This run uses the IHP SG13G2 PDK with a modified .lib file. The gates' delay, capacitance and power values were changed, so the results differ from those of the original IHP SG13G2. The other PDK files (.lef, .gds, wire RC) are unchanged.

==> src/rtl/apb_master_mux.sv <==
// APB4 master with address decode onto NUM_SLAVES one-hot selects, response muxing,
// slave-error reporting, wait-state timeout and decode-error completion.
module apb_master_mux #(
    parameter int ADDR_W        = 32,
    parameter int DATA_W        = 32,
    parameter int NUM_SLAVES    = 4,
    parameter int SLV_SPAN_LOG2 = 12,
    parameter int TIMEOUT       = 16
) (
    input  logic                         PCLK,
    input  logic                         PRESET,
    input  logic                         CMD_VALID,
    output logic                         CMD_READY,
    input  logic                         CMD_WRITE,
    input  logic [ADDR_W-1:0]            CMD_ADDR,
    input  logic [DATA_W-1:0]            CMD_WDATA,
    input  logic [DATA_W/8-1:0]          CMD_STRB,
    output logic                         RSP_VALID,
    output logic [DATA_W-1:0]            RSP_RDATA,
    output logic                         RSP_ERR,
    output logic                         RSP_TIMEOUT,
    output logic [NUM_SLAVES-1:0]        PSEL,
    output logic                         PENABLE,
    output logic [ADDR_W-1:0]            PADDR,
    output logic                         PWRITE,
    output logic [DATA_W-1:0]            PWDATA,
    output logic [DATA_W/8-1:0]          PSTRB,
    input  logic [NUM_SLAVES-1:0]        PREADY,
    input  logic [NUM_SLAVES*DATA_W-1:0] PRDATA,
    input  logic [NUM_SLAVES-1:0]        PSLVERR
);
    localparam int IDX_W = (NUM_SLAVES > 1) ? $clog2(NUM_SLAVES) : 1;
    localparam int CNT_W = (TIMEOUT > 0) ? $clog2(TIMEOUT + 1) : 1;
    localparam logic [CNT_W-1:0] CNT_LAST = CNT_W'((TIMEOUT > 0) ? TIMEOUT - 1 : 0);
    localparam logic [IDX_W:0]   NS       = (IDX_W + 1)'(NUM_SLAVES);

    typedef enum logic [1:0] {IDLE, SETUP, ACCESS} state_t;

    state_t                  state;
    logic [CNT_W-1:0]        cnt;
    logic [IDX_W-1:0]        idx;
    logic                    decode_ok;
    logic [NUM_SLAVES-1:0]   psel_dec;
    logic                    sel_ready;
    logic                    sel_err;
    logic [DATA_W-1:0]       rdata_sel;

    assign idx       = CMD_ADDR[SLV_SPAN_LOG2 +: IDX_W];
    assign decode_ok = ({1'b0, idx} < NS);
    assign CMD_READY = (state == IDLE) && !PRESET;

    for (genvar g = 0; g < NUM_SLAVES; g++) begin : g_dec
        assign psel_dec[g] = (idx == IDX_W'(g));
    end

    // PSEL is one-hot during ACCESS, so AND-OR muxing picks exactly the addressed slave.
    assign sel_ready = |(PREADY & PSEL);
    assign sel_err   = |(PSLVERR & PSEL);

    always_comb begin
        rdata_sel = '0;
        for (int i = 0; i < NUM_SLAVES; i++)
            if (PSEL[i]) rdata_sel = rdata_sel | PRDATA[i*DATA_W +: DATA_W];
    end

    always_ff @(posedge PCLK) begin
        if (PRESET) begin
            state       <= IDLE;
            cnt         <= '0;
            PSEL        <= '0;
            PENABLE     <= 1'b0;
            PADDR       <= '0;
            PWRITE      <= 1'b0;
            PWDATA      <= '0;
            PSTRB       <= '0;
            RSP_VALID   <= 1'b0;
            RSP_RDATA   <= '0;
            RSP_ERR     <= 1'b0;
            RSP_TIMEOUT <= 1'b0;
        end else begin
            RSP_VALID <= 1'b0;
            case (state)
                IDLE: if (CMD_VALID) begin
                    if (decode_ok) begin
                        state  <= SETUP;
                        PSEL   <= psel_dec;
                        PADDR  <= CMD_ADDR;
                        PWRITE <= CMD_WRITE;
                        PWDATA <= CMD_WDATA;
                        PSTRB  <= CMD_WRITE ? CMD_STRB : '0;
                    end else begin
                        // Unmapped window: complete immediately without touching the bus.
                        RSP_VALID   <= 1'b1;
                        RSP_ERR     <= 1'b1;
                        RSP_TIMEOUT <= 1'b0;
                        RSP_RDATA   <= '0;
                    end
                end
                SETUP: begin
                    state   <= ACCESS;
                    PENABLE <= 1'b1;
                    cnt     <= '0;
                end
                ACCESS: begin
                    if (sel_ready) begin
                        state       <= IDLE;
                        PSEL        <= '0;
                        PENABLE     <= 1'b0;
                        RSP_VALID   <= 1'b1;
                        RSP_ERR     <= sel_err;
                        RSP_TIMEOUT <= 1'b0;
                        RSP_RDATA   <= (!PWRITE && !sel_err) ? rdata_sel : '0;
                    end else if (TIMEOUT != 0 && cnt == CNT_LAST) begin
                        state       <= IDLE;
                        PSEL        <= '0;
                        PENABLE     <= 1'b0;
                        RSP_VALID   <= 1'b1;
                        RSP_ERR     <= 1'b1;
                        RSP_TIMEOUT <= 1'b1;
                        RSP_RDATA   <= '0;
                    end else if (cnt != '1) begin
                        cnt <= cnt + 1'b1;
                    end
                end
                default: state <= IDLE;
            endcase
        end
    end
endmodule

==> config.mk <==
export PLATFORM = ihp-sg13g2
export DESIGN_NAME = apb_master_mux
export DESIGN_NICKNAME = d
export VERILOG_FILES = /design/src/rtl/apb_master_mux.sv
export SDC_FILE = /design/constraint.sdc
export NUM_CORES = 1
export LEC_CHECK = 0
export BUFFER_PORTS_ARGS = -buffer_cell sg13g2_buf_2
export CAP_MARGIN = 20
export CORE_ASPECT_RATIO = 1.4
export CORE_MARGIN = 20
export CORE_UTILIZATION = 40
export DETAILED_ROUTE_END_ITERATION = 10
export LIB_FILES = /design/modified/sg13g2_stdcell_typ_1p20V_25C.lib
export PLACE_DENSITY = 0.78
export SLEW_MARGIN = 30
export SYNTH_ARGS = -nofsm -noshare
export SYNTH_HDL_FRONTEND = slang
export SYNTH_SLANG_ARGS = --single-unit
==> constraint.sdc <==
create_clock -name PCLK -period 1 [get_ports PCLK]
set_input_delay 0.1 -clock PCLK [delete_from_list [all_inputs] [get_ports PCLK]]
set_output_delay 0.1 -clock PCLK [all_outputs]
set_load 0.05 [all_outputs]
==> ihp-sg13g2_excerpts/config.mk <==
# Excerpt of ihp-sg13g2/config.mk
# A value set with ?= is a default, which the design's own settings replace.
export DONT_USE_CELLS += \
sg13g2_lgcp_1 \
sg13g2_sighold \
sg13g2_slgcp_1 \
sg13g2_dfrbp_2
export CORE_MARGIN ?= 17.5
export PLACE_DENSITY ?= 0.65
export MIN_ROUTING_LAYER    ?= Metal2
export MAX_ROUTING_LAYER    ?= Metal5
==> ihp-sg13g2_excerpts/tech.lef <==
# Excerpt of ihp-sg13g2/lef/sg13g2_tech.lef
LAYER Metal1
  TYPE ROUTING ;
  DIRECTION HORIZONTAL ;
  PITCH 0.42 ;
  WIDTH 0.16 ;
END Metal1
LAYER Metal2
  TYPE ROUTING ;
  DIRECTION VERTICAL ;
  PITCH 0.48 ;
  WIDTH 0.20 ;
END Metal2
LAYER Metal3
  TYPE ROUTING ;
  DIRECTION HORIZONTAL ;
  PITCH 0.42 ;
  WIDTH 0.20 ;
END Metal3
LAYER Metal4
  TYPE ROUTING ;
  DIRECTION VERTICAL ;
  PITCH 0.48 ;
  WIDTH 0.20 ;
END Metal4
LAYER Metal5
  TYPE ROUTING ;
  DIRECTION HORIZONTAL ;
  PITCH 0.42 ;
  WIDTH 0.20 ;
END Metal5
# Excerpt of ihp-sg13g2/lef/sg13g2_stdcell.lef
SITE CoreSite
  CLASS CORE ;
  SIZE 0.48 BY 3.78 ;
END CoreSite
==> ihp-sg13g2_excerpts/setRC.tcl <==
# Excerpt of ihp-sg13g2/setRC.tcl
# Resistance in kohm and capacitance in pF, per um of wire. Final timing uses extracted values instead.
set_layer_rc -layer Metal2 -resistance 2.53519E-03 -capacitance 1.69121E-04
set_layer_rc -layer Metal3 -resistance 1.54329E-03 -capacitance 1.82832E-04
set_layer_rc -layer Metal4 -resistance 6.31424E-04 -capacitance 1.66454E-04
set_layer_rc -layer Metal5 -resistance 6.84051E-04 -capacitance 8.57431E-05
set_wire_rc -signal -resistance 2.07259E-03 -capacitance 1.73072E-04
set_wire_rc -clock -resistance 2.48603E-03 -capacitance 1.44812E-04
==> ihp-sg13g2_excerpts/modified/cells.lib <==
/* Modified .lib (not the original IHP SG13G2 values) */
/* An excerpt, not the whole library; the values are the modified ones that the flow read. It holds,
   for a selection of cell families, the type with the most instances after synthesis (run 1). It
   also covers part of the worst setup path after layout (run 1). Delay tables are given for some
   arcs of that path, cut to the rows and columns near its slews and loads. Of an arc's conditions,
   only those that set its delay on the path are kept. The other tables are samples, cut to their
   first index points. Other cells, attributes and tables are omitted. */
/* /design/modified/sg13g2_stdcell_typ_1p20V_25C.lib (modified) */
library (sg13g2_stdcell_typ_1p20V_25C) {
  delay_model : table_lookup;
  capacitive_load_unit (1,pf);
  leakage_power_unit : "1pW";
  time_unit : "1ns";
  voltage_unit : "1V";
  input_threshold_pct_fall : 50;
  input_threshold_pct_rise : 50;
  nom_voltage : 1.2;
  output_threshold_pct_fall : 50;
  output_threshold_pct_rise : 50;
  slew_lower_threshold_pct_fall : 20;
  slew_lower_threshold_pct_rise : 20;
  slew_upper_threshold_pct_fall : 80;
  slew_upper_threshold_pct_rise : 80;
  power_lut_template (POWER_7x7ds1) {
    variable_1 : input_transition_time;
    variable_2 : total_output_net_capacitance;
  }
  lu_table_template (TIMING_DELAY_7x7ds1) {
    variable_1 : input_net_transition;
    variable_2 : total_output_net_capacitance;
  }
  power_lut_template (passive_POWER_7x1ds1) {
    variable_1 : input_transition_time;
  }
  cell (sg13g2_a21oi_1) {
    area : 9.072;
    cell_leakage_power : 76.6996;
    pin (Y) {
      direction : "output";
      function : "!((A1*A2)+B1)";
      internal_power () {
        related_pin : "B1";
        rise_power (POWER_7x7ds1) {
          index_1 ("0.0186, 0.0966, 0.174");
          index_2 ("0.001, 0.0234");
          values ( \
            "0.00242526, 0.00290915", \
            "0.00236097, 0.00264001", \
            "0.00252751, 0.00255723" \
          );
        }
      }
    }
    pin (A1) {
      direction : "input";
      capacitance : 0.00247141;
    }
    pin (A2) {
      direction : "input";
      capacitance : 0.00250058;
    }
    pin (B1) {
      direction : "input";
      capacitance : 0.0023602;
    }
  }
  cell (sg13g2_a21oi_2) {
    area : 14.5152;
    pin (Y) {
      direction : "output";
      function : "!((A1*A2)+B1)";
      timing () {
        related_pin : "A1";
        timing_sense : negative_unate;
        timing_type : combinational;
        cell_fall (TIMING_DELAY_7x7ds1) {
          index_1 ("0.0186, 0.0966");
          index_2 ("0.001, 0.0468");
          values ( \
            "0.0324851, 0.120266", \
            "0.0573515, 0.158094" \
          );
        }
      }
    }
    pin (A1) {
      direction : "input";
      capacitance : 0.00476669;
    }
    pin (A2) {
      direction : "input";
      capacitance : 0.00498583;
    }
    pin (B1) {
      direction : "input";
      capacitance : 0.00462489;
    }
  }
  cell (sg13g2_a22oi_1) {
    area : 10.8486;
    pin (Y) {
      direction : "output";
      function : "!((A1*A2)+(B1*B2))";
      timing () {
        related_pin : "A2";
        timing_sense : negative_unate;
        timing_type : combinational;
        when : "(A1 * B1)";
        cell_rise (TIMING_DELAY_7x7ds1) {
          index_1 ("0.0186, 0.0966");
          index_2 ("0.001, 0.0234");
          values ( \
            "0.0552523, 0.172953", \
            "0.0822935, 0.203356" \
          );
        }
      }
    }
    pin (A1) {
      direction : "input";
      capacitance : 0.00254496;
    }
    pin (A2) {
      direction : "input";
      capacitance : 0.00253847;
    }
    pin (B1) {
      direction : "input";
      capacitance : 0.00249105;
    }
    pin (B2) {
      direction : "input";
      capacitance : 0.00247262;
    }
  }
  cell (sg13g2_and2_1) {
    area : 9.072;
    cell_leakage_power : 115.592;
    pin (X) {
      direction : "output";
      function : "(A*B)";
      timing () {
        related_pin : "A";
        timing_sense : positive_unate;
        timing_type : combinational;
        cell_rise (TIMING_DELAY_7x7ds1) {
          index_1 ("0.0186, 0.0966, 0.174");
          index_2 ("0.001, 0.0234");
          values ( \
            "0.053701, 0.109416", \
            "0.0797746, 0.136278", \
            "0.0968849, 0.154058" \
          );
        }
      }
    }
    pin (A) {
      direction : "input";
      capacitance : 0.00205947;
    }
    pin (B) {
      direction : "input";
      capacitance : 0.00205426;
    }
  }
  cell (sg13g2_buf_1) {
    area : 7.2576;
    cell_leakage_power : 72.8092;
    pin (X) {
      direction : "output";
      function : "A";
    }
    pin (A) {
      direction : "input";
      capacitance : 0.00174281;
    }
  }
  cell (sg13g2_buf_2) {
    area : 9.072;
    pin (X) {
      direction : "output";
      function : "A";
      timing () {
        related_pin : "A";
        timing_sense : positive_unate;
        timing_type : combinational;
        cell_rise (TIMING_DELAY_7x7ds1) {
          index_1 ("0.0186, 0.0966");
          index_2 ("0.001, 0.0468, 0.078");
          values ( \
            "0.0319589, 0.0719351, 0.0968812", \
            "0.0532998, 0.0938921, 0.118811" \
          );
        }
      }
    }
    pin (A) {
      direction : "input";
      capacitance : 0.00201683;
    }
  }
  cell (sg13g2_dfrbpq_1) {
    area : 48.9888;
    cell_leakage_power : 490.095;
    pin (Q) {
      direction : "output";
      function : "IQ";
      timing () {
        related_pin : "CLK";
        timing_sense : non_unate;
        timing_type : rising_edge;
        cell_fall (TIMING_DELAY_7x7ds1) {
          index_1 ("0.0186, 0.0966");
          index_2 ("0.001, 0.0234, 0.039");
          values ( \
            "0.123428, 0.167294, 0.194985", \
            "0.153515, 0.197482, 0.225282" \
          );
        }
      }
    }
    pin (CLK) {
      direction : "input";
      capacitance : 0.00293586;
      internal_power () {
        rise_power (passive_POWER_7x1ds1) {
          index_1 ("0.0186, 0.0966");
          values ( \
            "0.0180063, 0.0173766" \
          );
        }
      }
    }
    pin (D) {
      direction : "input";
      capacitance : 0.0015048;
    }
    pin (RESET_B) {
      direction : "input";
      capacitance : 0.00539186;
    }
    ff (IQ,IQN) {
      clear : "RESET_B'";
      clocked_on : "CLK";
      next_state : "D";
    }
  }
  cell (sg13g2_inv_1) {
    area : 5.4432;
    cell_leakage_power : 64.2633;
    pin (Y) {
      direction : "output";
      function : "!(A)";
      timing () {
        related_pin : "A";
        timing_sense : negative_unate;
        timing_type : combinational;
        cell_rise (TIMING_DELAY_7x7ds1) {
          index_1 ("0.0186, 0.0966");
          index_2 ("0.001, 0.0234");
          values ( \
            "0.0162461, 0.0670686", \
            "0.0314684, 0.100629" \
          );
        }
      }
    }
    pin (A) {
      direction : "input";
      capacitance : 0.00309685;
    }
  }
  cell (sg13g2_mux2_1) {
    area : 18.144;
    cell_leakage_power : 216.778;
    pin (X) {
      direction : "output";
      function : "(!S*A0)+(S*A1)";
      timing () {
        related_pin : "A0";
        timing_sense : positive_unate;
        timing_type : combinational;
        cell_rise (TIMING_DELAY_7x7ds1) {
          index_1 ("0.0186, 0.0966");
          index_2 ("0.001, 0.0234");
          values ( \
            "0.0482127, 0.0913093", \
            "0.0698852, 0.113185" \
          );
        }
      }
    }
    pin (A0) {
      direction : "input";
      capacitance : 0.00244688;
    }
    pin (A1) {
      direction : "input";
      capacitance : 0.00253846;
    }
    pin (S) {
      direction : "input";
      capacitance : 0.00444427;
    }
  }
  cell (sg13g2_nand2_1) {
    area : 7.2576;
    cell_leakage_power : 62.5591;
    pin (Y) {
      direction : "output";
      function : "!(A*B)";
      timing () {
        related_pin : "A";
        timing_sense : negative_unate;
        timing_type : combinational;
        cell_rise (TIMING_DELAY_7x7ds1) {
          index_1 ("0.0186, 0.0966");
          index_2 ("0.001, 0.0234");
          values ( \
            "0.0193103, 0.0738313", \
            "0.0371498, 0.110086" \
          );
        }
      }
      internal_power () {
        related_pin : "B";
        rise_power (POWER_7x7ds1) {
          index_1 ("0.0186, 0.0966, 0.174");
          index_2 ("0.001, 0.0234, 0.039");
          values ( \
            "0.00239769, 0.00257904, 0.0025487", \
            "0.00221017, 0.00241171, 0.0024181", \
            "0.00235317, 0.00233591, 0.00238152" \
          );
        }
      }
    }
    pin (A) {
      direction : "input";
      capacitance : 0.0031168;
    }
    pin (B) {
      direction : "input";
      capacitance : 0.00321637;
    }
  }
  cell (sg13g2_nor2_1) {
    area : 7.2576;
    cell_leakage_power : 77.1189;
    pin (Y) {
      direction : "output";
      function : "!(A+B)";
      timing () {
        related_pin : "A";
        timing_sense : negative_unate;
        timing_type : combinational;
        cell_rise (TIMING_DELAY_7x7ds1) {
          index_1 ("0.0186, 0.0966, 0.174");
          index_2 ("0.001, 0.0234, 0.039");
          values ( \
            "0.0356557, 0.146979, 0.223292", \
            "0.055769, 0.173434, 0.250003", \
            "0.0666978, 0.196517, 0.274062" \
          );
        }
      }
    }
    pin (A) {
      direction : "input";
      capacitance : 0.00288865;
    }
    pin (B) {
      direction : "input";
      capacitance : 0.00277311;
    }
  }
  cell (sg13g2_o21ai_1) {
    area : 9.072;
    cell_leakage_power : 98.7792;
    pin (Y) {
      direction : "output";
      function : "!((A1+A2)*B1)";
      timing () {
        related_pin : "A2";
        timing_sense : negative_unate;
        timing_type : combinational;
        cell_rise (TIMING_DELAY_7x7ds1) {
          index_1 ("0.0186, 0.0966");
          index_2 ("0.001, 0.0234");
          values ( \
            "0.0596535, 0.220691", \
            "0.0896553, 0.257032" \
          );
        }
      }
    }
    pin (A1) {
      direction : "input";
      capacitance : 0.00370871;
    }
    pin (A2) {
      direction : "input";
      capacitance : 0.00367466;
    }
    pin (B1) {
      direction : "input";
      capacitance : 0.00353059;
    }
  }
  cell (sg13g2_or3_1) {
    area : 12.7008;
    cell_leakage_power : 106.073;
    pin (X) {
      direction : "output";
      function : "(A+B+C)";
      timing () {
        related_pin : "B";
        timing_sense : positive_unate;
        timing_type : combinational;
        cell_fall (TIMING_DELAY_7x7ds1) {
          index_1 ("0.0186, 0.0966, 0.174");
          index_2 ("0.001, 0.0234, 0.039");
          values ( \
            "0.128107, 0.203094, 0.240933", \
            "0.156272, 0.231527, 0.269774", \
            "0.177169, 0.254006, 0.292505" \
          );
        }
      }
    }
    pin (A) {
      direction : "input";
      capacitance : 0.0020235;
    }
    pin (B) {
      direction : "input";
      capacitance : 0.00197155;
    }
    pin (C) {
      direction : "input";
      capacitance : 0.0018744;
    }
  }
  cell (sg13g2_tiehi) {
    area : 7.2576;
    cell_leakage_power : 73.7439;
    pin (L_HI) {
      direction : "output";
      function : "1";
    }
  }
}
Results with the modified .lib:
After elaboration in Yosys (flattened, before gate mapping)
Index checks and enable logic that the tools add are counted.
{"block": "totals", "reg_bits": 116, "inputBits": 208, "out_inout_bits": 110, "elab_cells": 78}
{"block": "classes", "add_sub_neg": 1, "n_eq_ne": 12, "muxes": 28, "n_bitwise": 6, "n_reduce_logical": 19}
{"operator": "$mux W32", "count": 7}
{"operator": "$or A32 B32 Y32", "count": 3}
{"operator": "$mux W4", "count": 4}
{"operator": "$mux W5", "count": 3}
{"operator": "$pmux W5 S2", "count": 1}
{"operator": "$and A4 B4 Y4", "count": 2}
{"operator": "$ne A2 B2 Y1 const B", "count": 4}
{"operator": "$pmux W4 S2", "count": 1}
{"operator": "$reduce_and A2 Y1", "count": 4}
{"operator": "$reduce_or A4 Y1", "count": 2}
{"operator": "$mux W1", "count": 7}
{"operator": "$eq A2 B2 Y1 const B", "count": 3}
{"operator": "$mux W2", "count": 3}
{"operator": "$pmux W2 S3", "count": 1}
{"operator": "$reduce_bool A2 Y1", "count": 3}
{"operator": "$add A5 B1 Y5 const B", "count": 1}
{"operator": "$eq A5 B4 Y1 const B", "count": 1}
{"operator": "$ne A5 B5 Y1 const B", "count": 1}
{"operator": "$eq A2 B1 Y1 const B", "count": 2}
{"operator": "$logic_not A2 Y1", "count": 2}
{"operator": "$reduce_and A4 Y1", "count": 1}
{"operator": "$logic_not A1 Y1", "count": 3}
{"operator": "$ne A3 B3 Y1 const B", "count": 1}
{"operator": "$reduce_and A3 Y1", "count": 1}
{"operator": "other kinds (4)", "count": 5}

Depth between registers and ports, before layout
Gate-level depths: netlist (run 1).
{"block": "depth", "depth_word": 9, "depth_mapped": 9}

Worst setup path before layout (run 1)
OpenSTA, ideal clock, no wires.
{"block": "synth_path", "path_type": "register to register", "startpoint": "reg PSEL[2]", "endpoint": "reg RSP_RDATA[0]", "arrival_time_ns": 0.786, "required_ns": 0.898, "slack_ns": 0.112, "stages_incl_launch_ff": 10, "n_path_buf": 5, "synth_period_minus_slack_ns": 0.888, "cell_sequence": "dfrbpq_1 buf_8 a22oi_1 buf_2 a21oi_2 buf_4 or3_1 buf_8 buf_16 o21ai_1"}
{"block": "synth_between", "elab_chain_len": 6, "elab_cells_between_ends": 13}
{"item": "from (decl)", "line_no": "22", "source": "output logic [NUM_SLAVES-1:0] PSEL,"}
{"item": "from (signal assigned)", "line_no": "86", "source": "PSEL <= psel_dec;"}
{"item": "$and A4 B4 Y4", "line_no": "58", "source": "assign sel_err = |(PSLVERR & PSEL);"}
{"item": "$reduce_or A4 Y1", "line_no": "58"}
{"item": "$logic_not A1 Y1", "line_no": "112", "source": "RSP_RDATA <= (!PWRITE && !sel_err) ? rdata_sel : '0;"}
{"item": "$logic_and A1 B1 Y1", "line_no": "112"}
{"item": "$mux W32", "line_no": "112"}
{"item": "$mux W32", "line_no": "105", "source": "if (sel_ready) begin"}
{"item": "to (signal assigned)", "line_no": "112"}
{"item": "to (decl)", "line_no": "19", "source": "output logic [DATA_W-1:0] RSP_RDATA,"}
Parallel ways exist; a longest one is shown, timed or not.
A chain may end at the register's enable or synchronous reset.

Worst setup path after layout (run 1)
{"block": "layout_path", "startpoint": "reg PSEL[0]", "endpoint": "reg RSP_RDATA[28]"}
{"block": "layout_between", "elab_chain_len": 9, "elab_cells_between_ends": 17}
{"item": "$mux W32", "line_no": "63", "source": "if (PSEL[i]) rdata_sel = rdata_sel | PRDATA[i*DATA_W +: DATA_W];"}
{"item": "$or A32 B32 Y32", "line_no": "63"}
{"item": "$mux W32", "line_no": "63"}
{"item": "$or A32 B32 Y32", "line_no": "63"}
{"item": "$mux W32", "line_no": "63"}
{"item": "$or A32 B32 Y32", "line_no": "63"}
{"item": "$mux W32", "line_no": "63"}
{"item": "$mux W32", "line_no": "112"}
{"item": "$mux W32", "line_no": "105"}
Parallel ways exist; a longest one is shown, timed or not.

Cells and area after synthesis (run 1), for the excerpt's cell types
{"cell": "nand2_1", "count": 173, "total_area_um2": 1255.6}
{"cell": "dfrbpq_1", "count": 116, "total_area_um2": 5682.7}
{"cell": "a21oi_1", "count": 74, "total_area_um2": 671.3}
{"cell": "a22oi_1", "count": 68, "total_area_um2": 737.7}
{"cell": "buf_1", "count": 45, "total_area_um2": 326.6}
{"cell": "o21ai_1", "count": 39, "total_area_um2": 353.8}
{"cell": "inv_1", "count": 37, "total_area_um2": 201.4}
{"cell": "buf_2", "count": 7, "total_area_um2": 63.5}
{"cell": "nor2_1", "count": 7, "total_area_um2": 50.8}
{"cell": "and2_1", "count": 6, "total_area_um2": 54.4}
{"cell": "mux2_1", "count": 2, "total_area_um2": 36.3}
{"cell": "or3_1", "count": 2, "total_area_um2": 25.4}
{"cell": "a21oi_2", "count": 1, "total_area_um2": 14.5}
{"cell": "tiehi", "count": 1, "total_area_um2": 7.3}
{"cell": "other types (11)", "count": 68, "total_area_um2": 872.7}
{"cell": "total", "count": 646, "total_area_um2": 10354.0}

Cell delays on the worst setup path of the routed design (run 1)
With extracted wires. A load is pins plus wire; the timer also models wire resistance, so a delay can differ from the table's value at that load.
{"block": "layout_path_start", "path_type": "register to register", "launch_clk_at_ns": 0.1711}
{"cell": "dfrbpq_1", "arc": "CLK->Q", "edge_in_out": "rise->fall", "input_wire_delay_ns": 0.0000, "input_transition_ns": 0.0126, "load_pF": 0.0313, "arc_delay_ns": 0.1789}
{"cell": "a22oi_1", "arc": "A2->Y", "edge_in_out": "fall->rise", "input_wire_delay_ns": 0.0001, "input_transition_ns": 0.0811, "load_pF": 0.0031, "arc_delay_ns": 0.0880}
{"cell": "buf_2", "arc": "A->X", "edge_in_out": "rise->rise", "input_wire_delay_ns": 0.0000, "input_transition_ns": 0.0581, "load_pF": 0.0143, "arc_delay_ns": 0.0544}
{"cell": "a21oi_2", "arc": "A1->Y", "edge_in_out": "rise->fall", "input_wire_delay_ns": 0.0002, "input_transition_ns": 0.0232, "load_pF": 0.0182, "arc_delay_ns": 0.0671}
{"cell": "or3_1", "arc": "B->X", "edge_in_out": "fall->fall", "input_wire_delay_ns": 0.0001, "input_transition_ns": 0.0623, "load_pF": 0.0045, "arc_delay_ns": 0.1557}
{"cell": "buf_1", "arc": "A->X", "edge_in_out": "fall->fall", "input_wire_delay_ns": 0.0000, "input_transition_ns": 0.0379, "load_pF": 0.0372, "arc_delay_ns": 0.0836}
{"cell": "buf_1", "arc": "A->X", "edge_in_out": "fall->fall", "input_wire_delay_ns": 0.0004, "input_transition_ns": 0.0688, "load_pF": 0.0346, "arc_delay_ns": 0.0881}
{"cell": "o21ai_1", "arc": "A2->Y", "edge_in_out": "fall->rise", "input_wire_delay_ns": 0.0005, "input_transition_ns": 0.0642, "load_pF": 0.0045, "arc_delay_ns": 0.1032}
{"block": "layout_capture", "arrival_time_ns": 0.9915, "required_ns": 1.0620, "slack_ns": 0.0705}

Results with the modified .lib:
==> flow_summary.json, run 1 <==
{
  "nWellTaps": 0,
  "rows": 49,
  "drtIter0Drc": 493,
  "yosysWarnings": 1,
  "fin_hold_ws_ps": 52.59,
  "tightest_slew_ps": 147.7,
  "ys_types": 25,
  "crit_top_cell": "buf_1",
  "wl_um": 30550,
  "ant_nets": 0,
  "worstPathArrival_ps": 990,
  "min_from": "CMD_ADDR[17]",
  "crit_slowest_cell": "dfrbpq_1",
  "synthTopCellsByArea": "dfrbpq_1 55%, nand2_1 12%, a22oi_1 7.1%",
  "cts_buffer_depth": 3,
  "path_cells": "a22oi_1, buf_2, a21oi_2, or3_1, buf_1, buf_1, o21ai_1",
  "dp_worst_setup_slack_ps": 40.66,
  "period_share_pct": 92.95,
  "drive_above_1_share_pct": 31.72,
  "root_buffer": "buf_8",
  "io_buffers": 317,
  "die-width_um": 176.0,
  "htree_num_levels": 5,
  "setup_tns_ps": 0,
  "critPathLaunchType": "flip-flop",
  "firstDrtPassIters": 5,
  "powerDensity_mw_per_mm2": 1372,
  "skew_ps": 3.682,
  "status": "finished with violations",
  "end_kind": "flip-flop",
  "wl_per_cell_um": 25.91,
  "leakage_nw": 767.2,
  "setup_viol": 0,
  "netlist_instances": 646,
  "grtUsageTotal_pct": 9.997,
  "synth_common_cells": "173 x nand2_1, 116 x dfrbpq_1, 74 x a21oi_1",
  "crit_fanout": 8,
  "postLayoutCellArea_mm2": 0.01573,
  "synth_top_area_share_pct": 54.88,
  "synth_area_mm2": 0.01036,
  "cpPeakStageDelay_ps": 180,
  "violations": "max-fanout violations",
  "gp_congestion": 0.6261,
  "r2r_start": "PSEL[0]",
  "hold_viol_final": 0,
  "hold_class": "in2reg",
  "multiInputGateArea_mm2": 0.003816,
  "power_mw": 21.59,
  "fin_util_pct": 62.74,
  "register_area_mm2": 0.005683,
  "dpl_cell_area_mm2": 0.01414,
  "overflow": 0,
  "clock_sinks": 116,
  "worstSetupPathType": "reg2reg",
  "die_area_mm2": 0.04055,
  "critPathLaunch": "PSEL[0]",
  "grt_pass1_wl_um": 45030,
  "ys_seq_area_share_pct": 54.88,
  "synth_most_common_cell": "nand2_1",
  "boundaryPins": 318,
  "finalMaxSlewViolations": 0,
  "nets": 1377,
  "fill_cells": 1330,
  "synth_seq_cells": 116,
  "grt_max_degree": 17,
  "start_util_pct": 41.31,
  "fin_crit_ps": 929.5,
  "n_antenna_cell": 0,
  "cap_violations": 0,
  "core_mm2": 0.02507,
  "die_y_um": 230.4,
  "postLayoutSetupSlackWorst_ps": 70.52,
  "instances_no_fill": 1179,
  "hpwl_um": 25500,
  "rrSetupSlack_ps": 70,
  "synth_ff_type": "dfrbpq_1",
  "syn_area_per_cell_um2": 16.03,
  "clkTransAtPathRegs_ps": 10,
  "fmax_ghz": 1.076,
  "ir_drop_mv": 51.23,
  "syn_to_final_growth_pct": 51.89,
  "worst-endpoint-required_ps": 1060,
  "placed_cells": 1116,
  "numCtsBuffers": 49,
  "yosysTopAreaCell": "dfrbpq_1",
  "clock_latency_ps": 170,
  "grt_pass1_vias": 6294,
  "post-route-drc-count": 0,
  "avgViaCountPerCell": 5.239,
  "antenna_found_initial": 0,
  "slew-limit-headroom_pct": 94.11,
  "drv_fanout": 1,
  "vias": 6177,
  "cts_tree": "built"
}
==> cells by family after synthesis <==
group,synth area share (%)
buffers and inverters,8.219
and+or+nand+nor,19.17
DFF,54.88
other,0.07009
muxes,0.3505
AOI/OAI and AO/OA,17.31
==> report_power, final <==
group / switching [mW] / internal (mW) / total (mW)
sequential: 0.0626 / 10.7 / 10.8
clock: 1.69 / 7.50 / 9.19
combinational: 0.891 / 0.751 / 1.64
total: 2.65 / 18.9 / 21.6
==> sequential cells by signal (all words and copies together), names as in the netlist, 2 cells and up <==
register,flops
PADDR,32
PWDATA,32
RSP_RDATA,32
cnt,5
PSEL,4
PSTRB,4
state,2
==> critical path: cells and delay by family (launching register included) <==
kind,cells,cell delay [ps]
AO/OA/AOI/OAI,3,260
buffers and inverters,3,220
flip-flops,1,180
AND/OR/NAND/NOR,1,160
==> final timing paths <==
path | to | cells past startpoint
setup / recovery | RSP_RDATA[28] | 7
setup reg to reg | RSP_RDATA[28] | 7
hold reg to reg | PENABLE | 2
hold / removal | PADDR[17] | 3
==> repair_timing <==
action | 4_1_cts | 5_1_grt
resized for setup | 0 | 1
endpoints found under the setup margin | 0 | 20
hold buffers | 0 | 0
setup buffers | 0 | 2
==> placed cells by master (no fill, tap or decap) <==
master / synthesis / final
buf_2: 7 / 323
nand2_1: 173 / 173
dfrbpq_1: 116 / 116
tiehi: 1 / 116
buf_1: 45 / 95
a21oi_1: 74 / 74
a22oi_1: 68 / 68
inv_1: 37 / 49
o21ai_1: 39 / 39
nand4_1: 36 / 36
buf_8: 4 / 33
buf_16: 3 / 16
nand3_1: 9 / 9
nor2_1: 7 / 7
and2_1: 6 / 6
nor2b_1: 6 / 6
nor3_1: 3 / 3
nand2b_1: 2 / 2
mux2_1: 2 / 2
or3_1: 2 / 2
and4_1: 1 / 1
a21oi_2: 1 / 1
nor2_2: 1 / 1
a221oi_1: 1 / 1
==> layer usage <==
layer	wire length, um	track usage, %	up-vias
Metal1	-	-	3271
Metal2	15740	25.27	2724
Metal3	13810	15.83	182
Metal4	995	0.05679	0
Metal5	0	0	-
==> area by class of cell <==
type,count,share of cell area [%]
sequential,116,36.12
multi-input combinational,431,24.26
timing repair buffer,418,23.01
clock buffer,49,9.562
tie,116,5.352
inverter,37,1.280
clock inverter,12,0.4152
Power figures use the tool's default switching activity.
==> run 2: changes to the inputs <==
CELL_PAD_IN_SITES_DETAIL_PLACEMENT = 1   (was default)
CELL_PAD_IN_SITES_GLOBAL_PLACEMENT = 1   (was default)
CORE_UTILIZATION = 36   (was 40)
PLACE_DENSITY = 0.9   (was 0.78)
SLEW_MARGIN = 20   (was 30)
Results with the modified .lib:
==> run 2 against run 1 <==
Net effect:
- the run still ends with max-fanout violations unresolved
- sequential share of layout area rose by 0.19 points
- worst setup slack got worse by 63 ps
- wire length rose by 17%
- sequential power barely moved
- hold slack got worse by 7.3 ps
- non-clock buffer count fell by 12
- total power rose by 0.76%
- global-route usage rose by 0.50 points
- cell count fell by 1.0%
- clock skew rose by 7.6 ps
- highest routed layer unchanged
- combinational power barely moved
==> flow_summary.json, run 2 (synthesis gave the netlist of run 1 again) <==
{
  "fin_hold_ws_ps": 45.27,
  "crit_fanout": 8,
  "r2r_start": "PSEL[1]",
  "hold_viol_final": 0,
  "clock_latency_ps": 180,
  "gp_congestion": 0.6191,
  "cts_buffer_depth": 3,
  "fin_util_pct": 55.69,
  "hpwl_um": 27890,
  "die_area_mm2": 0.04413,
  "ant_nets": 0,
  "firstDrtPassIters": 5,
  "finalMaxSlewViolations": 0,
  "largestRegisters": "PADDR (32), PWDATA (32), RSP_RDATA (32)",
  "rows": 52,
  "grt_pass1_vias": 6541,
  "setup_viol": 0,
  "worstSetupPathType": "reg2reg",
  "numCtsBuffers": 49,
  "pwr-share-comb_pct": 7.7,
  "cts_tree": "built",
  "rrSetupSlack_ps": 7,
  "wl_per_cell_um": 30.54,
  "grt_max_degree": 17,
  "antenna_found_initial": 0,
  "seqPwrFrac_pct": 49.4,
  "r2r_end": "RSP_RDATA[15]",
  "violations": "max-fanout violations",
  "syn_to_final_growth_pct": 51.17,
  "fin_crit_ps": 992.7,
  "setup_tns_ps": 0,
  "critPathLaunchType": "flip-flop",
  "n_antenna_cell": 0,
  "power.switching_mw": 2.814,
  "clkPwrFrac_pct": 42.9,
  "crit_slowest_cell": "or3_1",
  "post-route-drc-count": 0,
  "fmax_ghz": 1.007,
  "nWellTaps": 0,
  "core_mm2": 0.02812,
  "slew-limit-headroom_pct": 92.23,
  "swShare_pct": 12.94,
  "boundaryPins": 318,
  "path_cells": "a22oi_1, a21oi_2, or3_1, buf_2, buf_2, o21ai_1",
  "layout_commonest_cell": "buf_2",
  "worstPathArrival_ps": 1050,
  "tightest_slew_ps": 194.7,
  "overflow": 0,
  "min_from": "CMD_WDATA[23]",
  "root_buffer": "buf_8",
  "die-width_um": 183.4,
  "reg2reg_depth": 6,
  "leakage_nw": 845.6,
  "crit_top_cell": "buf_2",
  "ir_drop_mv": 30.29,
  "status": "finished with violations",
  "grtUsageTotal_pct": 10.50,
  "hold_class": "in2reg",
  "path_buf_inv": 2,
  "avgViaCountPerCell": 5.448,
  "wl_um": 35650,
  "skew_ps": 11.32,
  "period_share_pct": 99.27,
  "clkTransAtPathRegs_ps": 10,
  "power_mw": 21.75,
  "internal_power_mw": 18.93,
  "mostFrequentLayoutCells": "327 x buf_2, 173 x nand2_1, 116 x tiehi, 114 x dfrbpq_1, 79 x buf_1",
  "powerDensity_mw_per_mm2": 1389,
  "end_kind": "flip-flop",
  "cap_violations": 0,
  "vias": 6358,
  "min_to": "PWDATA[23]",
  "start_util_pct": 36.84,
  "drv_fanout": 1,
  "drive_above_1_share_pct": 32.65,
  "holdPathStages": 3,
  "nets": 1365,
  "path_delay_family": "compound AO/OA/AOI/OAI gates",
  "worst-endpoint-required_ps": 1060,
  "clock_sinks": 116,
  "grt_pass1_wl_um": 51260,
  "io_buffers": 317,
  "cpPeakStageDelay_ps": 200,
  "drtIter0Drc": 441,
  "die_y_um": 240.7,
  "htree_num_levels": 5
}
==> run 2: changes by cell type in the layout (fill, tap and decap cells not counted) <==
cell      change
buf_2         +4
dfrbpq_2      +2
dfrbpq_1      -2
and2_2        +1
buf_1        -16
and2_1        -1
==> run 2: cell type report <==
| class | count | area [um^2] |
|---|---|---|
| flip-flops and latches | 116 | 5686 |
| repair buffers | 406 | 3540 |
| multi-input cells | 431 | 3817 |
| clock buffers | 49 | 1504 |
| tie cells | 116 | 841.9 |
| fillers | 2024 | 12460 |
| inverters | 37 | 201.4 |
| clock inverters | 12 | 65.32 |
==> run 2: metal layers <==
layer,wire [um],GRT usage [%],vias up
Metal1,-,-,3238
Metal2,19010,27.47,2959
Metal3,15540,15.78,161
Metal4,1101,0.06092,0
Metal5,0,0,-
==> run 2: timing repair <==
item                                    CTS  global route
hold endpoints to repair                  0             0
hold buffers                              0             0
endpoints found under the setup margin    1            27
resized for setup                         0             4
pin swaps                                 2             4
setup buffers                             1             3
==> run 2: power by group through the flow <==
stage	clock network (mW)	registers [mW]	logic, mW
floorplan	0	11.1	0.582
detailed placement	0	10.8	1.64
finish	9.33	10.8	1.67
CTS	9.38	10.8	1.65
global placement	0	10.8	1.61
global route	9.64	10.8	1.79
==> run 2: through the flow <==
stage          worst slack (ps)  std cells  instance area (um^2)
2_1_floorplan             112.1        761                 11190
4_1_cts                   1.773       1164                 15630
5_1_grt                  -49.11       1167                 15660
3_5_place_dp              71.37       1102                 14050
6_report                  7.300       1167                 15660
3_3_place_gp              126.3       1102                 14050
==> run 2: tightest hold or removal path, cell delays in order <==
cell	delay (ps)
buf_2	30
nand2_1	20
a21oi_1	40
==> run 2: how the worst max path moves through the flow <==
stage	start	end	slack [ps]	depth (start not counted)
global placement	state[0]	PWDATA[24]	130	7
CTS	PSEL[0]	RSP_RDATA[15]	2	6
global route	cnt[0]	RSP_RDATA[2]	-50	6
floorplan	PSEL[2]	RSP_RDATA[0]	110	9
detailed placement	PSEL[0]	RSP_RDATA[2]	70	6
finish	PSEL[1]	RSP_RDATA[15]	7	6
